[src/rtl/toplayici_hakem.sv]
// toplayici_hakem: two-requester arbiter sharing one 4-bit ripple adder.
// A request is granted in IDLE, the captured operands are added in CALC,
// and the result is held in DONE until the consumer acks it.
// Compile-time option: define TOPLAYICI_HAKEM_RR_EN for round-robin tie
// breaking; when left undefined, requester 0 always wins a tie.

// Single-bit full adder cell, one per bit position of the ripple chain.
module tam_toplayici (
  input  logic i_a,
  input  logic i_b,
  input  logic i_c,
  output logic o_s,
  output logic o_c
);
  assign o_s = i_a ^ i_b ^ i_c;
  assign o_c = (i_a & i_b) | (i_c & (i_a ^ i_b));
endmodule

// 4-bit ripple-carry adder with carry-in tied to 0.
module ikili_toplayici (
  input  logic [3:0] i_a,
  input  logic [3:0] i_b,
  output logic [3:0] o_sum,
  output logic       o_c4
);
  localparam int W = 4;

  logic [W:0] w_c;

  assign w_c[0] = 1'b0;

  // Carry ripples from bit 0 upward through one cell per bit.
  for (genvar g = 0; g < W; g++) begin : g_bit
    tam_toplayici u_fa (
      .i_a (i_a[g]),
      .i_b (i_b[g]),
      .i_c (w_c[g]),
      .o_s (o_sum[g]),
      .o_c (w_c[g+1])
    );
  end

  assign o_c4 = w_c[W];
endmodule

module toplayici_hakem (
  input  logic       clk,
  input  logic       rst_n,
  input  logic       req0,
  input  logic [3:0] a0_in,
  input  logic [3:0] b0_in,
  input  logic       req1,
  input  logic [3:0] a1_in,
  input  logic [3:0] b1_in,
  output logic       gnt0,
  output logic       gnt1,
  output logic [3:0] sum,
  output logic       carry,
  output logic       done,
  output logic       owner,
  input  logic       ack,
  output logic       busy
);
  localparam logic [1:0] S_IDLE = 2'd0;
  localparam logic [1:0] S_CALC = 2'd1;
  localparam logic [1:0] S_DONE = 2'd2;

  logic [1:0] r_state;
  logic       r_gnt0, r_gnt1;
  logic       r_owner;
  logic [3:0] r_a, r_b;
  logic [3:0] r_sum;
  logic       r_carry;
  logic       r_done;

  logic       w_any;
  logic       w_win;
  logic       w_take;
  logic [3:0] w_a, w_b;
  logic [3:0] w_sum;
  logic       w_c4;

  assign w_any  = req0 | req1;
  // A grant happens only on an IDLE edge with at least one request.
  assign w_take = (r_state == S_IDLE) & w_any;

`ifdef TOPLAYICI_HAKEM_RR_EN
  logic r_prio;  // requester that wins the next tie

  // Tie goes to the pointer; a lone request always wins.
  assign w_win = (req0 & req1) ? r_prio : req1;

  // Pointer flips to the requester that was not just served.
  always_ff @(posedge clk or negedge rst_n)
    if (!rst_n)      r_prio <= 1'b0;
    else if (w_take) r_prio <= ~w_win;
`else
  // Fixed priority: requester 1 wins only when requester 0 is idle.
  assign w_win = ~req0;
`endif

  assign w_a = w_win ? a1_in : a0_in;
  assign w_b = w_win ? b1_in : b0_in;

  ikili_toplayici u_add (
    .i_a   (r_a),
    .i_b   (r_b),
    .o_sum (w_sum),
    .o_c4  (w_c4)
  );

  // Control FSM: IDLE -> CALC (always one cycle) -> DONE (until ack).
  always_ff @(posedge clk or negedge rst_n)
    if (!rst_n) r_state <= S_IDLE;
    else
      case (r_state)
        S_IDLE:  if (w_any) r_state <= S_CALC;
        S_CALC:  r_state <= S_DONE;
        S_DONE:  if (ack) r_state <= S_IDLE;
        default: r_state <= S_IDLE;
      endcase

  // Grant pulses last exactly the cycle after the arbitration edge.
  always_ff @(posedge clk or negedge rst_n)
    if (!rst_n) begin
      r_gnt0 <= 1'b0;
      r_gnt1 <= 1'b0;
    end else begin
      r_gnt0 <= w_take & ~w_win;
      r_gnt1 <= w_take &  w_win;
    end

  // Winner's operands and index are captured with the grant.
  always_ff @(posedge clk or negedge rst_n)
    if (!rst_n) begin
      r_a     <= 4'd0;
      r_b     <= 4'd0;
      r_owner <= 1'b0;
    end else if (w_take) begin
      r_a     <= w_a;
      r_b     <= w_b;
      r_owner <= w_win;
    end

  // Result registers load only on the CALC edge and otherwise hold.
  always_ff @(posedge clk or negedge rst_n)
    if (!rst_n) begin
      r_sum   <= 4'd0;
      r_carry <= 1'b0;
    end else if (r_state == S_CALC) begin
      r_sum   <= w_sum;
      r_carry <= w_c4;
    end

  // done rises entering DONE and falls on the acked edge.
  always_ff @(posedge clk or negedge rst_n)
    if (!rst_n)                         r_done <= 1'b0;
    else if (r_state == S_CALC)         r_done <= 1'b1;
    else if (r_state == S_DONE && ack)  r_done <= 1'b0;
    else if (r_state == S_IDLE)         r_done <= 1'b0;

  assign gnt0  = r_gnt0;
  assign gnt1  = r_gnt1;
  assign sum   = r_sum;
  assign carry = r_carry;
  assign done  = r_done;
  assign owner = r_owner;
  assign busy  = (r_state != S_IDLE);
endmodule

[config.mk]
export PLATFORM = asap7
export DESIGN_NAME = toplayici_hakem
export DESIGN_NICKNAME = d
export VERILOG_FILES = /design/src/rtl/toplayici_hakem.sv
export SDC_FILE = /design/constraint.sdc
export NUM_CORES = 1
export LEC_CHECK = 0
export BUFFER_PORTS_ARGS = -buffer_cell BUFx4_ASAP7_75t_R
export CAP_MARGIN = 20
export CELL_PAD_IN_SITES_DETAIL_PLACEMENT = 0
export CELL_PAD_IN_SITES_GLOBAL_PLACEMENT = 1
export CORE_UTILIZATION = 44
export CORNER = TC
export CTS_CLUSTER_DIAMETER = 20
export DETAILED_ROUTE_END_ITERATION = 10
export PLACE_DENSITY_LB_ADDON = 0.1
export SYNTH_ARGS = -nofsm -noshare
export SYNTH_HDL_FRONTEND = slang
export SYNTH_SLANG_ARGS = --single-unit
[constraint.sdc]
# times in ps, capacitances in fF
create_clock -name clk -period 779 [get_ports clk]
set_clock_uncertainty 15 [all_clocks]
set_input_delay 77.9 -clock clk [delete_from_list [all_inputs] [get_ports clk]]
set_output_delay 77.9 -clock clk [all_outputs]
set_load 1 [all_outputs]
[asap7_excerpts/config.mk]
# From asap7/config.mk (excerpt)
# The design's config.mk overrides what is set with ?=.
export DONT_USE_CELLS          = *x1p*_ASAP7* *xp*_ASAP7*
export DONT_USE_CELLS          += SDF* ICG*
export MIN_ROUTING_LAYER       ?= M2
export MIN_CLK_ROUTING_LAYER   ?= M4
export MAX_ROUTING_LAYER       ?= M7
[asap7_excerpts/tech.lef]
# From asap7/lef/asap7_tech_1x_201209.lef (excerpt)
LAYER M2
  TYPE ROUTING ;
  DIRECTION HORIZONTAL ;
  WIDTH 0.018 ;
  PITCH 0.045 0.036 ;
END M2
LAYER M3
  TYPE ROUTING ;
  DIRECTION VERTICAL ;
  PITCH 0.036 ;
  WIDTH 0.018 ;
END M3
LAYER M4
  TYPE ROUTING ;
  DIRECTION HORIZONTAL ;
  PITCH 0.048 ;
  WIDTH 0.024 ;
END M4
LAYER M5
  TYPE ROUTING ;
  DIRECTION VERTICAL ;
  PITCH 0.048 ;
  WIDTH 0.024 ;
END M5
LAYER M6
  TYPE ROUTING ;
  DIRECTION HORIZONTAL ;
  PITCH 0.064 ;
  WIDTH 0.032 ;
END M6
LAYER M7
  TYPE ROUTING ;
  DIRECTION VERTICAL ;
  PITCH 0.064 ;
  WIDTH 0.032 ;
  TYPE ROUTING ;
  DIRECTION VERTICAL ;
END M7
# From asap7/lef/asap7sc7p5t_28_R_1x_220121a.lef (excerpt)
SITE asap7sc7p5t
  CLASS CORE ;
  SIZE 0.054 BY 0.270 ;
END asap7sc7p5t
[asap7_excerpts/setRC.tcl]
# From asap7/setRC.tcl (excerpt)
# Resistance in kohm and capacitance in fF, per um of wire. Final timing uses extracted values instead.
set_layer_rc -layer M2 -resistance 4.62311E-02 -capacitance 1.84542E-01
set_layer_rc -layer M3 -resistance 3.63251E-02 -capacitance 1.53955E-01
set_layer_rc -layer M4 -resistance 2.03083E-02 -capacitance 1.89434E-01
set_layer_rc -layer M5 -resistance 1.93005E-02 -capacitance 1.71593E-01
set_layer_rc -layer M6 -resistance 1.18619E-02 -capacitance 1.76146E-01
set_layer_rc -layer M7 -resistance 1.25311E-02 -capacitance 1.47030E-01
set_wire_rc -signal -resistance 3.23151E-02 -capacitance 1.73323E-01
set_wire_rc -clock -resistance 5.13971E-02 -capacitance 1.44549E-01
[asap7_excerpts/cells.lib]
/* An excerpt, not the whole library; the values are those that the flow read. It holds, for a
   selection of cell families, the type with the most total area after synthesis (run 1). It also
   covers part of the worst setup path after layout (run 1). Some of that path's arcs have their
   delay table, with only the index points near the path's slews and loads. All files have the units
   and conditions of the first. Other cells, attributes and tables are omitted. */
/* asap7/lib/NLDM/asap7sc7p5t_AO_RVT_TT_nldm_211120.lib.gz */
library (asap7sc7p5t_AO_RVT_TT_nldm_211120) {
  delay_model : table_lookup;
  capacitive_load_unit (1,ff);
  leakage_power_unit : "1pW";
  time_unit : "1ps";
  voltage_unit : "1V";
  input_threshold_pct_fall : 50;
  input_threshold_pct_rise : 50;
  nom_temperature : 25;
  nom_voltage : 0.7;
  output_threshold_pct_fall : 50;
  output_threshold_pct_rise : 50;
  slew_lower_threshold_pct_fall : 10;
  slew_lower_threshold_pct_rise : 10;
  slew_upper_threshold_pct_fall : 90;
  slew_upper_threshold_pct_rise : 90;
  operating_conditions (PVT_0P7V_25C) {
    process : 1;
    temperature : 25;
    voltage : 0.7;
  }
  cell (AOI21x1_ASAP7_75t_R) {
    area : 0.11664;
    leakage_power () {
      value : 126.959;
    }
    pin (Y) {
      direction : output;
      function : "(!A1 * !B) + (!A2 * !B)";
    }
    pin (A1) {
      direction : input;
      capacitance : 1.11252;
      rise_capacitance : 1.09883;
      fall_capacitance : 1.11252;
    }
    pin (A2) {
      direction : input;
      capacitance : 0.963289;
      rise_capacitance : 0.963289;
      fall_capacitance : 0.962465;
    }
    pin (B) {
      direction : input;
      capacitance : 1.13437;
      rise_capacitance : 1.13437;
      fall_capacitance : 1.1324;
    }
  }
}
/* asap7/lib/NLDM/asap7sc7p5t_INVBUF_RVT_TT_nldm_220122.lib.gz */
library (asap7sc7p5t_INVBUF_RVT_TT_nldm_211120) {
  lu_table_template (delay_template_7x7_x1) {
    variable_1 : input_net_transition;
    variable_2 : total_output_net_capacitance;
  }
  cell (BUFx4_ASAP7_75t_R) {
    area : 0.10206;
    pin (Y) {
      direction : output;
      function : "A";
      timing () {
        related_pin : "A";
        timing_sense : positive_unate;
        timing_type : combinational;
        cell_rise (delay_template_7x7_x1) {
          index_1 ("20, 40");
          index_2 ("2.88, 5.76");
          values ( \
            "28.9771, 32.7854", \
            "35.6106, 39.4194" \
          );
        }
      }
    }
    pin (A) {
      direction : input;
      capacitance : 0.538751;
      rise_capacitance : 0.538751;
      fall_capacitance : 0.538594;
    }
  }
  cell (INVx1_ASAP7_75t_R) {
    area : 0.04374;
    leakage_power () {
      value : 51.1588;
    }
    pin (Y) {
      direction : output;
      function : "!A";
    }
    pin (A) {
      direction : input;
      capacitance : 0.619928;
      rise_capacitance : 0.619928;
      fall_capacitance : 0.619647;
    }
  }
}
/* asap7/lib/NLDM/asap7sc7p5t_OA_RVT_TT_nldm_211120.lib.gz */
library (asap7sc7p5t_OA_RVT_TT_nldm_211120) {
  cell (OA211x2_ASAP7_75t_R) {
    area : 0.11664;
    leakage_power () {
      value : 158.446;
    }
    pin (Y) {
      direction : output;
      function : "(A1 * B * C) + (A2 * B * C)";
    }
    pin (A1) {
      direction : input;
      capacitance : 0.488092;
      rise_capacitance : 0.483123;
      fall_capacitance : 0.488092;
    }
    pin (A2) {
      direction : input;
      capacitance : 0.516908;
      rise_capacitance : 0.516651;
      fall_capacitance : 0.516908;
    }
    pin (B) {
      direction : input;
      capacitance : 0.393812;
      rise_capacitance : 0.393812;
      fall_capacitance : 0.387549;
    }
    pin (C) {
      direction : input;
      capacitance : 0.404454;
      rise_capacitance : 0.404454;
      fall_capacitance : 0.395856;
    }
  }
}
/* asap7/lib/NLDM/asap7sc7p5t_SEQ_RVT_TT_nldm_220123.lib */
library (asap7sc7p5t_SEQ_RVT_TT_nldm_220123) {
  lu_table_template (delay_template_7x7) {
    variable_1 : input_net_transition;
    variable_2 : total_output_net_capacitance;
  }
  cell (DFFASRHQNx1_ASAP7_75t_R) {
    area : 0.37908;
    leakage_power () {
      value : 288.555;
    }
    pin (QN) {
      direction : output;
      function : "IQN";
      timing () {
        related_pin : "CLK";
        timing_sense : non_unate;
        timing_type : rising_edge;
        cell_fall (delay_template_7x7) {
          index_1 ("20, 40");
          index_2 ("2.88, 5.76, 11.52");
          values ( \
            "72.3062, 85.7377, 107.359", \
            "77.9739, 91.4094, 113.046" \
          );
        }
      }
    }
    pin (CLK) {
      direction : input;
      capacitance : 0.462899;
      rise_capacitance : 0.462899;
      fall_capacitance : 0.461096;
    }
    pin (D) {
      direction : input;
      capacitance : 0.561679;
      rise_capacitance : 0.561679;
      fall_capacitance : 0.558755;
    }
    pin (RESETN) {
      direction : input;
      capacitance : 0.73979;
      rise_capacitance : 0.73979;
      fall_capacitance : 0.737324;
    }
    pin (SETN) {
      direction : input;
      capacitance : 1.07945;
      rise_capacitance : 1.07724;
      fall_capacitance : 1.07945;
    }
    ff (IQN,IQNN) {
      clear : "!SETN";
      clocked_on : "CLK";
      next_state : "!D";
      preset : "!RESETN";
    }
  }
}
/* asap7/lib/NLDM/asap7sc7p5t_SIMPLE_RVT_TT_nldm_211120.lib.gz */
library (asap7sc7p5t_SIMPLE_RVT_TT_nldm_211120) {
  lu_table_template (delay_template_7x7_x1) {
    variable_1 : input_net_transition;
    variable_2 : total_output_net_capacitance;
  }
  cell (NAND2x2_ASAP7_75t_R) {
    area : 0.1458;
    pin (Y) {
      direction : output;
      function : "(!A) + (!B)";
      timing () {
        related_pin : "A";
        timing_sense : negative_unate;
        timing_type : combinational;
        cell_rise (delay_template_7x7_x1) {
          index_1 ("80, 160");
          index_2 ("1.44, 2.88, 5.76");
          values ( \
            "28.903, 34.6813, 43.8463", \
            "40.2223, 47.9293, 60.3941" \
          );
        }
      }
    }
    pin (A) {
      direction : input;
      capacitance : 1.92205;
      rise_capacitance : 1.92205;
      fall_capacitance : 1.84754;
    }
    pin (B) {
      direction : input;
      capacitance : 2.03952;
      rise_capacitance : 2.03814;
      fall_capacitance : 2.03952;
    }
  }
}
Use of the excerpt's cells after synthesis (run 1)

Instances and area:

| library cell     | count | area (sq um) |
|---|---|---|
| DFFASRHQNx1      | 19    | 7.203 |
| AOI21x1          | 13    | 1.516 |
| INVx1            | 27    | 1.181 |
| OA211x2          | 8     | 0.933 |
| NAND2x2          | 1     | 0.146 |
| other types (17) | 34    | 3.660 |
| total            | 102   | 14.638 |

Cell delays on the worst setup path of the routed design (run 1)

With extracted wires. A load is pins plus wire; the timer also models wire resistance, so a delay can differ from the table's value at that load.

Kind: reg2out
Clock arrival at the launching flip-flop: 44.9 ps

Arc by arc:

| library cell | pins      | edge in and out | input wire delay (ps) | slew at the input (ps) | output load (fF) | cell delay (ps) | arrival at the output (ps) |
|---|---|---|---|---|---|---|---|
| DFFASRHQNx1  | CLK -> QN | rise -> fall    | 0.0                   | 32.2                   | 9.90             | 103.9           | 148.8 |
| NAND2x2      | A -> Y    | fall -> rise    | 1.7                   | 88.2                   | 1.61             | 30.8            | 181.2 |
| BUFx4        | A -> Y    | rise -> rise    | 0.1                   | 30.4                   | 1.22             | 30.2            | 211.5 |

Data arrival time: 211.7 ps
Data required time: 686.1 ps
Slack: 474.4 ps

==> impl_metrics.csv, run 1 <==
group,metric,value,unit
clock_network,cts_buffer_depth,2,
routing,wirelength,226,um
routing,drc,0,
placed_design,portBuffers,30,
synthesis,yosys.area_share.adder,0.0418,
layout,fin_util,0.599,
synthesis,synth_compound_area_frac,0.202,
power_and_ir_drop,p_per_area,7910,nW/um^2
layout,syn2layout_area_growth,32.9,%
layout,layout_commonest_cell,"BUFx4",
synthesis,synth_xor_area_frac,0.0110,
floorplan,dieArea,60.3,um^2
routing,via_per_inst,4.83,
clock_network,tritoncts,"built",
setup_path,rr_endpoint,"sum[3]",
setup_path,reg2reg_slack,486,ps
timing,period_needed,305,ps
setup_path,worstPathRequired,686,ps
power_and_ir_drop,p_leak,12.4,nW
setup_path,cp-startpoint,"r_state[1]",
timing,timing.final.crit_share,0.391,
placed_design,dpl.hpwl,194,um
layout,diodes,0,
setup_path,r2r_start,"r_b[0]",
synthesis,synth_cell_types,22,
clock_network,cts-htree-levels,1,
power_and_ir_drop,ir_worst_vdd,0.00441,V
power_and_ir_drop,p_int,95.3,uW
power_and_ir_drop,p_switching,58.5,uW
timing,slew_headroom,0.675,
synthesis,synth_comb_area_leader,"compound AO/OA/AOI/OAI gates",
setup_path,reg2regPathDepth,8,
power_and_ir_drop,sequentialPowerShare,0.411,
setup_path,worstSetupEndpointType,"primary output",
synthesis,synth_area,14.6,um^2
setup_path,endpoint,"busy",
outcome,status,"finished, final reports clean",
synthesis,netlist_instances,102,
timing,fmax,3.28,GHz
routing,drt-pass1-iter-count,2,
routing,post_drt_wl_per_cell,1.18,um
floorplan,num_io_pins,31,
clock_network,worstSkewPairLatency,45,ps
clock_network,root_buffer,"BUFx2",
setup_path,path_cells,"NAND2x2 -> BUFx4",
timing,rsz0062_at_grt,"false",
min_path,hold_class,"input port to async pin",
timing,finalMaxSlewViolations,0,
floorplan,initial_core_util,0.451,
setup_path,start_kind,"register",
synthesis,ys_ff_latch,19,
global_routing,grt_max_degree,20,
setup_path,slowest_delay,104,ps
routing,ant_nets,0,
synthesis,ys_warn_count,1,
power_and_ir_drop,clockPowerShare,0.090,
placed_design,gp_congestion,0.487,
synthesis,ys_seq_area_frac,0.492,
layout,nNetsFinal,175,
global_routing,grt_usage,0.0533,
floorplan,core-area,32.5,um^2
global_routing,grt_overflow,0,
layout,multi_input_area,5.45,um^2
clock_network,cts_setup_buffers,0,
layout,drive_gt1_frac,0.333,
job,cap_violations,0,
clock_network,clk_pin_slew_worst_paths,32,ps
power_and_ir_drop,netSwitchingFraction,0.380,
timing,setup_viol,0,
clock_network,cts_sinks,19,
clock_network,cts_buffers,3,
global_routing,grt_pass1_vias,992,
power_and_ir_drop,combPwrFrac,0.498,
floorplan,die_w,7.77,um
routing,vias,927,
setup_path,critPathArrivalTime,212,ps
clock_network,post_cts_resized,0,
routing,drt_iter0_markers,7,
setup_path,cp_slowest_cell,"DFFASRHQNx1",
layout,regArea,7.20,um^2
timing,tns,0,ps
synthesis,syn_area_per_cell,0.144,um^2
clock_network,cts_hold_buf,0,
layout,fillers,180,
global_routing,grt_pass1_wl,406,um
synthesis,synth-simple-area-share,0.118,
setup_path,crit_fanout,11,
timing,finalHoldViolations,0,
layout,layout_common_cells,"BUFx4, INVx1, DFFASRHQNx1, TIEHIx1, AOI21x1",
floorplan,row_count,21,
floorplan,die_h,7.77,um
timing,worst_pin_slew,104,ps
setup_path,worstSetupPathType,"register to primary output",
## kinds of logic (layout without fill, tap and decap cells)
| kind of cell | after synthesis | in the layout |
|---|---|---|
| and+or+nand+nor | 19 | 19 |
| DFF | 19 | 19 |
| buffers and inverters | 33 | 63 |
| xor gates and xnor gates | 1 | 1 |
| AOI/OAI and AO/OA | 26 | 26 |
| other | 1 | 19 |
| adders and majority gates | 3 | 3 |
## per-stage QoR
step / cell area, um^2 / instances / hold slack, ps / setup slack [ps] / power [mW]
6_report: 19.4 / 192 / 16.9 / 474 / 0.154
5_1_grt: 19.4 / 192 / 15.6 / 467 / 0.161
3_3_place_gp: 19.2 / 188 / 42.9 / 488 / 0.140
3_5_place_dp: 19.2 / 188 / 43.4 / 482 / 0.142
2_1_floorplan: 15.4 / 120 / 41.0 / 494 / 0.125
4_1_cts: 19.4 / 192 / 17.1 / 475 / 0.155
## registers in the layout (all words and copies together) (netlist names)
name,cells
owner,1
gnt0,1
gnt1,1
carry,1
r_b,4
r_state,2
sum,4
done,1
r_a,4
## worst max-delay path, delay by kind of cell (launching register included)
kind	cells	cell delay [ps]
DFF	1	104
and+or+nand+nor	1	31
buffers and inverters	1	30
## how the worst min path moves through the flow
stage / startpoint / to / slack, ps / cells after the start
4_1_cts: rst_n / done / 17 / 1
3_5_place_dp: sum[1] / sum[1] / 43 / 1
6_report: rst_n / done / 17 / 1
2_1_floorplan: r_a[1] / r_a[1] / 41 / 1
3_3_place_gp: sum[1] / sum[1] / 43 / 1
5_1_grt: rst_n / done / 16 / 1
## cells in the mapped netlist, drive strengths merged
library cell  instances  area [um^2]
INV                  29         1.39
NOR2                  1       0.0875
OAI21                 1        0.117
AND2                  1       0.0875
FA                    3        0.612
AND3                  5        0.437
OA211                 8        0.933
BUF                   4        0.554
TIEHI                 1       0.0437
OA21                  2        0.204
DFFASRHQN            19         7.20
AO21                  2        0.190
AOI21                13         1.52
XOR2                  1        0.160
OR3                   1       0.0875
NAND2                11         1.02
## routing by layer
| metal | wire length [um] | vias up | global-route usage |
|---|---|---|---|
| M1 | - | 382 | - |
| M2 | 79 | 500 | 0.101 |
| M3 | 115 | 33 | 0.112 |
| M4 | 18 | 12 | 0.0238 |
| M5 | 12 | 0 | 0.0254 |
| M6 | 0 | 0 | 0 |
| M7 | 0 | - | 0 |
## power by group through the flow
stage / Clock, mW / Combinational (mW) / Sequential [mW]
after floorplan: 0 / 0.0644 / 0.0611
after global placement: 0 / 0.0762 / 0.0641
after detailed placement: 0 / 0.0773 / 0.0647
after CTS: 0.0141 / 0.0774 / 0.0635
after global routing: 0.0149 / 0.0815 / 0.0645
final: 0.0139 / 0.0767 / 0.0633
## layout make-up
| class | count | share of cell area |
|---|---|---|
| inverters | 29 | 0.0712 |
| tie cells | 19 | 0.0427 |
| clock buffers | 4 | 0.0150 |
| repair buffers | 30 | 0.157 |
| multi-input cells | 49 | 0.280 |
| flip-flops and latches | 19 | 0.370 |
| well taps | 42 | 0.0630 |
(Power assumes the default switching activity.)
==> inputs of run 2 (changes only) <==
--- a/config.mk
+++ b/config.mk
@@ -5,11 +5,12 @@
 export SDC_FILE = /design/constraint.sdc
 export NUM_CORES = 1
 export LEC_CHECK = 0
+export ABC_AREA = 1
 export BUFFER_PORTS_ARGS = -buffer_cell BUFx4_ASAP7_75t_R
 export CAP_MARGIN = 20
 export CELL_PAD_IN_SITES_DETAIL_PLACEMENT = 0
 export CELL_PAD_IN_SITES_GLOBAL_PLACEMENT = 1
-export CORE_UTILIZATION = 44
+export CORE_UTILIZATION = 39
 export CORNER = TC
 export CTS_CLUSTER_DIAMETER = 20
 export DETAILED_ROUTE_END_ITERATION = 10
==> constraint.sdc (replaced) <==
# times in ps, capacitances in fF
create_clock -name clk -period 260 [get_ports clk]
set_clock_uncertainty 15 [all_clocks]
set_input_delay 26 -clock clk [delete_from_list [all_inputs] [get_ports clk]]
set_output_delay 26 -clock clk [all_outputs]
set_load 1 [all_outputs]
==> run 2 against run 1 <==
Net effect: the run now ends with setup timing unresolved; combinational power increased to 3.8 times the previous value; area after synthesis increased by 22%; non-clock buffer count increased by 10; sequential power increased to 2.6 times the previous value; critical path type is now register to register; flip-flop and latch count unchanged; core utilization decreased by 6.4 points; clock-buffer cell count unchanged; worst hold slack got worse by 11 ps.
==> impl_metrics.csv, run 2 <==
group,metric,value,unit
power_and_ir_drop,power,500,uW
placed_design,gp_congestion,0.476,
setup_path,path_common_cell,"FAx1",
clock_network,root_buffer,"BUFx2",
layout,fillers,254,
min_path,hold_class,"input port to async pin",
clock_network,cts_buffer_depth,2,
power_and_ir_drop,p_per_area,21500,nW/um^2
floorplan,die_h,8.75,um
routing,post_drt_wl_per_cell,1.07,um
placed_design,dpl.hpwl,210,um
synthesis,synth_xor_area_frac,0.00902,
timing,setup_viol,1,
synthesis,synth_common_cells,"INVx1, OAI21x1, DFFASRHQNx1",
timing,rsz0062_at_grt,"true",
synthesis,synth_most_common_cell,"INVx1",
synthesis,synth_top_area_frac,0.405,
floorplan,die_w,8.75,um
power_and_ir_drop,ir_worst_vdd,0.00391,V
setup_path,worstPathRequired,271,ps
timing,finalMaxSlewViolations,0,
setup_path,cp_slowest_cell,"DFFASRHQNx1",
floorplan,num_io_pins,31,
placed_design,post_dp_cell_area,22.5,um^2
clock_network,post_cts_resized,0,
floorplan,dieArea,76.6,um^2
setup_path,critPathArrivalTime,276,ps
job,cap_violations,0,
synthesis,synth_cell_types,17,
synthesis,netlist_instances,124,
layout,layout_commonest_cell,"BUFx4",
routing,ant_nets,0,
layout,nNetsFinal,207,
synthesis,ys_ff_latch,19,
synthesis,ys_top_cells_by_area,"DFFASRHQNx1, OAI21x1, NAND2x2",
synthesis,synth_comb_area_leader,"simple AND/OR/NAND/NOR gates",
clock_network,cts_buffers,3,
clock_network,cts_sinks,19,
timing,worst_slack,-4.37,ps
setup_path,worst-path-buf-inv,2,
layout,layout_common_cells,"BUFx4, INVx1, OAI21x1, DFFASRHQNx1, TIEHIx1",
floorplan,core-area,43.4,um^2
clock_network,cts-htree-levels,1,
routing,drt-pass1-iter-count,2,
global_routing,grt_pass1_vias,1055,
global_routing,grt_max_degree,21,
layout,syn2layout_area_growth,30.5,%
timing,worst_pin_slew,82.1,ps
timing,whs,6.25,ps
synthesis,async_flop_share,1.00,
global_routing,grt_pass1_wl,456,um
routing,wirelength,247,um
routing,via_per_inst,4.55,
setup_path,critical_path.top_delay_family,"adder cells",
synthesis,synthFlopType,"DFFASRHQNx1",
synthesis,synth_compound_area_frac,0.170,
routing,vias,1046,
synthesis,yosys.area.top_type,"DFFASRHQNx1",
setup_path,crit_fanout,2,
layout,fin_area,23.2,um^2
outcome,violations,"setup timing",
routing,drt_iter0_markers,19,
global_routing,grt_overflow,0,
clock_network,clk_pin_slew_worst_paths,32,ps
placed_design,dp_slack,-5.72,ps
setup_path,slowest_delay,67,ps
timing,timing.final.crit_share,1.02,
timing,period_needed,264,ps
floorplan,initial_core_util,0.410,
setup_path,path_cells,"NOR2x1 -> FAx1 -> INVx1 -> FAx1 -> INVx1 -> FAx1 -> OAI21x1",
synthesis,ys_warn_count,1,
synthesis,yosys.area_share.adder,0.0344,
timing,finalHoldViolations,0,
layout,diodes,0,
clock_network,tritoncts,"built",
placed_design,portBuffers,30,
timing,slew_headroom,0.744,
setup_path,worstSetupPathType,"register to register",
global_routing,grt_usage,0.0462,
layout,fin_util,0.535,
synthesis,ys_seq_area_frac,0.405,
synthesis,synth-simple-area-share,0.246,
synthesis,syn_area_per_cell,0.143,um^2
floorplan,row_count,24,
synthesis,synth_area,17.8,um^2
timing,fmax,3.78,GHz
routing,drc,0,
clock_network,worstSkewPairLatency,45,ps
setup_path,worstSetupEndpointType,"register",
outcome,status,"finished with violations",
setup_path,start_kind,"register",
layout,drive_gt1_frac,0.390,
power_and_ir_drop,p_leak,15.2,nW
-- run 2: cell types whose count changed after synthesis, sizes merged, moves of 2 or more --
cell / previous run / this run
AND3: 5 / 0
AO21: 2 / 0
AOI21: 13 / 2
INV: 29 / 32
NAND2: 11 / 25
NOR2: 1 / 4
OA211: 8 / 0
OAI21: 1 / 23
OR2: 0 / 8
-- run 2: per-stage QoR --
stage	TNS (ps)	instances
floorplan	-5.29	142
global placement	-1.56	220
detailed placement	-5.72	220
CTS	-4.16	229
global route	-13.0	230
finish	-4.37	230
-- run 2: cells by family (layout without fill, tap and decap cells) --
logic type / after synthesis / after routing
other: 1 / 19
adder cells (fa/ha/maj): 3 / 3
AND/OR/NAND/NOR: 38 / 38
flip-flops: 19 / 19
AO/OA/AOI/OAI: 26 / 26
XOR/XNOR: 1 / 1
buffers and inverters: 36 / 76
-- run 2: layout make-up --
cell class                 instances  area (um^2)  area share
timing repair buffer              40         3.88       0.167
sequential                        19         7.20       0.310
clock buffer                       4        0.292      0.0126
inverter                          32         1.44      0.0622
multi-input combinational         68         8.16       0.352
tie                               19        0.831      0.0358
tap                               48         1.40      0.0603
-- run 2: power breakdown --
part / internal, mW / total, mW / switching, mW
clock network: 0.0157 / 0.0413 / 0.0256
logic: 0.132 / 0.293 / 0.161
registers: 0.143 / 0.166 / 0.0233
total: 0.290 / 0.500 / 0.209
-- run 2: worst paths after layout --
kind / cells past startpoint / from / endpoint / slack [ps]
setup reg to reg: 7 / r_b[0] / sum[3] / -4
min in group clk: 5 / a0_in[1] / r_a[1] / 7
hold / removal: 3 / rst_n / sum[0] / 6
setup / recovery: 7 / r_b[0] / sum[3] / -4
hold reg to reg: 1 / done / done / 41
max in group asynchronous: 3 / rst_n / gnt1 / 199
-- run 2: routing by layer --
| metal | up-vias | wire [um] | GRT usage |
|---|---|---|---|
| M7 | - | 0 | 0 |
| M6 | 0 | 0 | 0 |
| M5 | 0 | 12 | 0.0241 |
| M4 | 13 | 19 | 0.0172 |
| M3 | 48 | 117 | 0.0858 |
| M2 | 534 | 98 | 0.100 |
| M1 | 451 | - | - |
-- run 2: repair_timing --
action / in CTS / in global routing
endpoints found under the hold margin: 21 / 1
pin swaps: 1 / 2
setup buffers: 2 / 0
setup endpoints to repair: 2 / 1
hold buffers: 3 / 1
-- run 2: tightest hold or removal path, cell delays in order --
cell and delay, ps:
BUFx2 13, BUFx4 21, BUFx2 44
==> inputs of run 3 (changes only) <==
--- a/config.mk
+++ b/config.mk
@@ -8,12 +8,12 @@
 export ABC_AREA = 1
 export BUFFER_PORTS_ARGS = -buffer_cell BUFx4_ASAP7_75t_R
 export CAP_MARGIN = 20
-export CELL_PAD_IN_SITES_DETAIL_PLACEMENT = 0
-export CELL_PAD_IN_SITES_GLOBAL_PLACEMENT = 1
-export CORE_UTILIZATION = 39
+export CORE_UTILIZATION = 49
 export CORNER = TC
+export CTS_BUF_LIST = BUFx16f_ASAP7_75t_R
 export CTS_CLUSTER_DIAMETER = 20
 export DETAILED_ROUTE_END_ITERATION = 10
+export GPL_TIMING_DRIVEN = 0
 export PLACE_DENSITY_LB_ADDON = 0.1
 export SYNTH_ARGS = -nofsm -noshare
 export SYNTH_HDL_FRONTEND = slang
==> run 3 against run 2 <==
Net effect: the flow still finishes with violations (setup timing); clock power grew to 2.8 times the previous value; via count is 3.3% higher; final cell count is 2.2% lower; global-route usage is 0.84 points higher; non-clock buffer count is 1 lower; maximum frequency is 0.39% higher; worst hold slack better by 2.8 ps; sequential share of layout area is 1.4 points lower; flip-flop and latch count stayed put.
==> impl_metrics.csv, run 3 (synthesized netlist as in run 2, its figures left out) <==
group,metric,value,unit
outcome,violations,"setup timing",
timing,finalMaxSlewViolations,0,
timing,slew_headroom,0.741,
clock_network,clk_pin_slew_worst_paths,10,ps
routing,wirelength,254,um
timing,fmax,3.80,GHz
setup_path,slowest_delay,62,ps
layout,fin_util,0.684,
clock_network,root_buffer,"BUFx16f",
power_and_ir_drop,netSwitchingFraction,0.375,
global_routing,grt_pass1_wl,461,um
min_path,hp-start,"req0",
setup_path,reg2regPathDepth,7,
min_path,holdPathStages,3,
floorplan,die_w,8.03,um
timing,whs,9.04,ps
layout,fin_area,24.3,um^2
timing,worst_slack,-3.34,ps
min_path,hold_end,"gnt0",
global_routing,grt-busiest-layer,"M3",
global_routing,m4_usage,0.0220,
setup_path,rr_endpoint,"sum[3]",
power_and_ir_drop,ir_worst_vdd,0.00886,V
floorplan,core-area,35.6,um^2
setup_path,worstPathRequired,260,ps
layout,drive_gt1_frac,0.387,
min_path,hold_class,"input port to register",
setup_path,critical_path.top_delay_family,"adder cells",
setup_path,path_cells,"NOR2x1 -> FAx1 -> INVx1 -> FAx1 -> INVx1 -> FAx1 -> OAI21x1",
setup_path,reg2reg_slack,-3,ps
global_routing,grt_max_degree,20,
job,cap_violations,0,
timing,tns,-3.34,ps
routing,drc,0,
routing,post_drt_wl_per_cell,1.13,um
power_and_ir_drop,sequentialPowerShare,0.286,
setup_path,path_common_cell,"FAx1",
routing,ant_nets,0,
layout,diodes,0,
floorplan,die_h,8.03,um
setup_path,start_kind,"register",
setup_path,worst-path-buf-inv,2,
routing,vias,1081,
layout,syn2layout_area_growth,36.9,%
outcome,status,"finished with violations",
power_and_ir_drop,p_int,366,uW
clock_network,cts_sinks,19,
placed_design,dpl.hpwl,211,um
timing,timing.final.crit_share,1.01,
placed_design,gp_congestion,0.469,
floorplan,num_io_pins,31,
clock_network,post_cts_resized,0,
routing,drt-pass1-iter-count,2,
clock_network,cts-htree-levels,1,
setup_path,r2r_start,"r_b[0]",
layout,layout_commonest_cell,"BUFx4",
timing,setup_viol,1,
layout,nNetsFinal,206,
power_and_ir_drop,combPwrFrac,0.519,
setup_path,crit_fanout,2,
routing,drt_iter0_markers,8,
global_routing,use_m3,0.109,
clock_network,worstSkewPairLatency,36,ps
clock_network,cts_buffer_depth,2,
power_and_ir_drop,p_switching,220,uW
setup_path,cp_slowest_cell,"DFFASRHQNx1",
timing,rsz0062_at_grt,"true",
timing,finalHoldViolations,0,
setup_path,worstSetupEndpointType,"register",
setup_path,worstSetupPathType,"register to register",
power_and_ir_drop,power,586,uW
clock_network,tritoncts,"built",
layout,layout_common_cells,"BUFx4, INVx1, OAI21x1, DFFASRHQNx1, TIEHIx1",
timing,worst_pin_slew,83.0,ps
clock_network,cts_buffers,3,
power_and_ir_drop,p_per_area,24100,nW/um^2
floorplan,row_count,22,
floorplan,initial_core_util,0.500,
global_routing,grt_usage,0.0546,
placed_design,portBuffers,30,
floorplan,dieArea,64.4,um^2
power_and_ir_drop,p_leak,17.6,nW
setup_path,critPathArrivalTime,263,ps
timing,period_needed,263,ps
placed_design,post_dp_cell_area,22.9,um^2
global_routing,grtUsagem2,0.108,
power_and_ir_drop,clockPowerShare,0.195,
routing,via_per_inst,4.80,
global_routing,grt_pass1_vias,1110,
global_routing,grt_overflow,0,
run 3: changes by cell type in the layout (fill, tap and decap cells not counted), sizes merged:
cell	before	now
BUF	44	42
INV	32	33
run 3: worst register-to-register path, delay by kind of cell (launching register included):
kind            cells  stage delay (ps)
compound gates      1               17
fa+ha+maj           3               93
buf+inv             2               35
flops               1               62
simple gates        1               20
run 3: layout make-up:
cell class	instances	area, um^2
timing repair buffer	35	3.47
clock inverter	1	0.0583
multi-input combinational	68	8.16
clock buffer	3	0.962
inverter	32	1.44
buffer	4	0.933
tie	19	0.831
fill	182	11.3
tap	44	1.28
sequential	19	7.20
run 3: per-stage QoR:
step           setup slack, ps  cells
2_1_floorplan            -5.29    142
3_3_place_gp             -13.3    216
3_5_place_dp             -15.6    216
4_1_cts                  -4.86    224
5_1_grt                  -16.8    225
6_report                 -3.34    225
run 3: worst max-delay path by stage:
stage / startpoint / endpoint / slack (ps) / cells after the start
2_1_floorplan: r_b[0] / sum[3] / -5 / 7
3_3_place_gp: r_b[0] / sum[3] / -13 / 7
3_5_place_dp: r_a[0] / sum[3] / -16 / 7
4_1_cts: r_b[0] / sum[3] / -5 / 7
5_1_grt: r_b[0] / sum[3] / -17 / 7
6_report: r_b[0] / sum[3] / -3 / 7
run 3: power by group through the flow:
stage / clock network (mW) / logic, mW / registers (mW)
after floorplan: 0 / 0.233 / 0.169
after global placement: 0 / 0.290 / 0.170
after detailed placement: 0 / 0.293 / 0.172
after CTS: 0.116 / 0.304 / 0.168
after global routing: 0.118 / 0.321 / 0.170
final: 0.114 / 0.304 / 0.168
run 3: what timing repair did:
action	4_1_cts	5_1_grt
hold endpoints to repair	19	0
endpoints found under the setup margin	1	1
pin swaps	0	0
setup buffers	2	1
hold buffers	2	0
run 3: layer usage:
| metal | wire [um] | vias up | part of all wire |
|---|---|---|---|
| M7 | 0 | - | 0 |
| M6 | 0 | 0 | 0 |
| M5 | 13 | 0 | 0.051 |
| M4 | 26 | 15 | 0.10 |
| M3 | 126 | 56 | 0.50 |
| M2 | 88 | 561 | 0.35 |
| M1 | - | 449 | - |
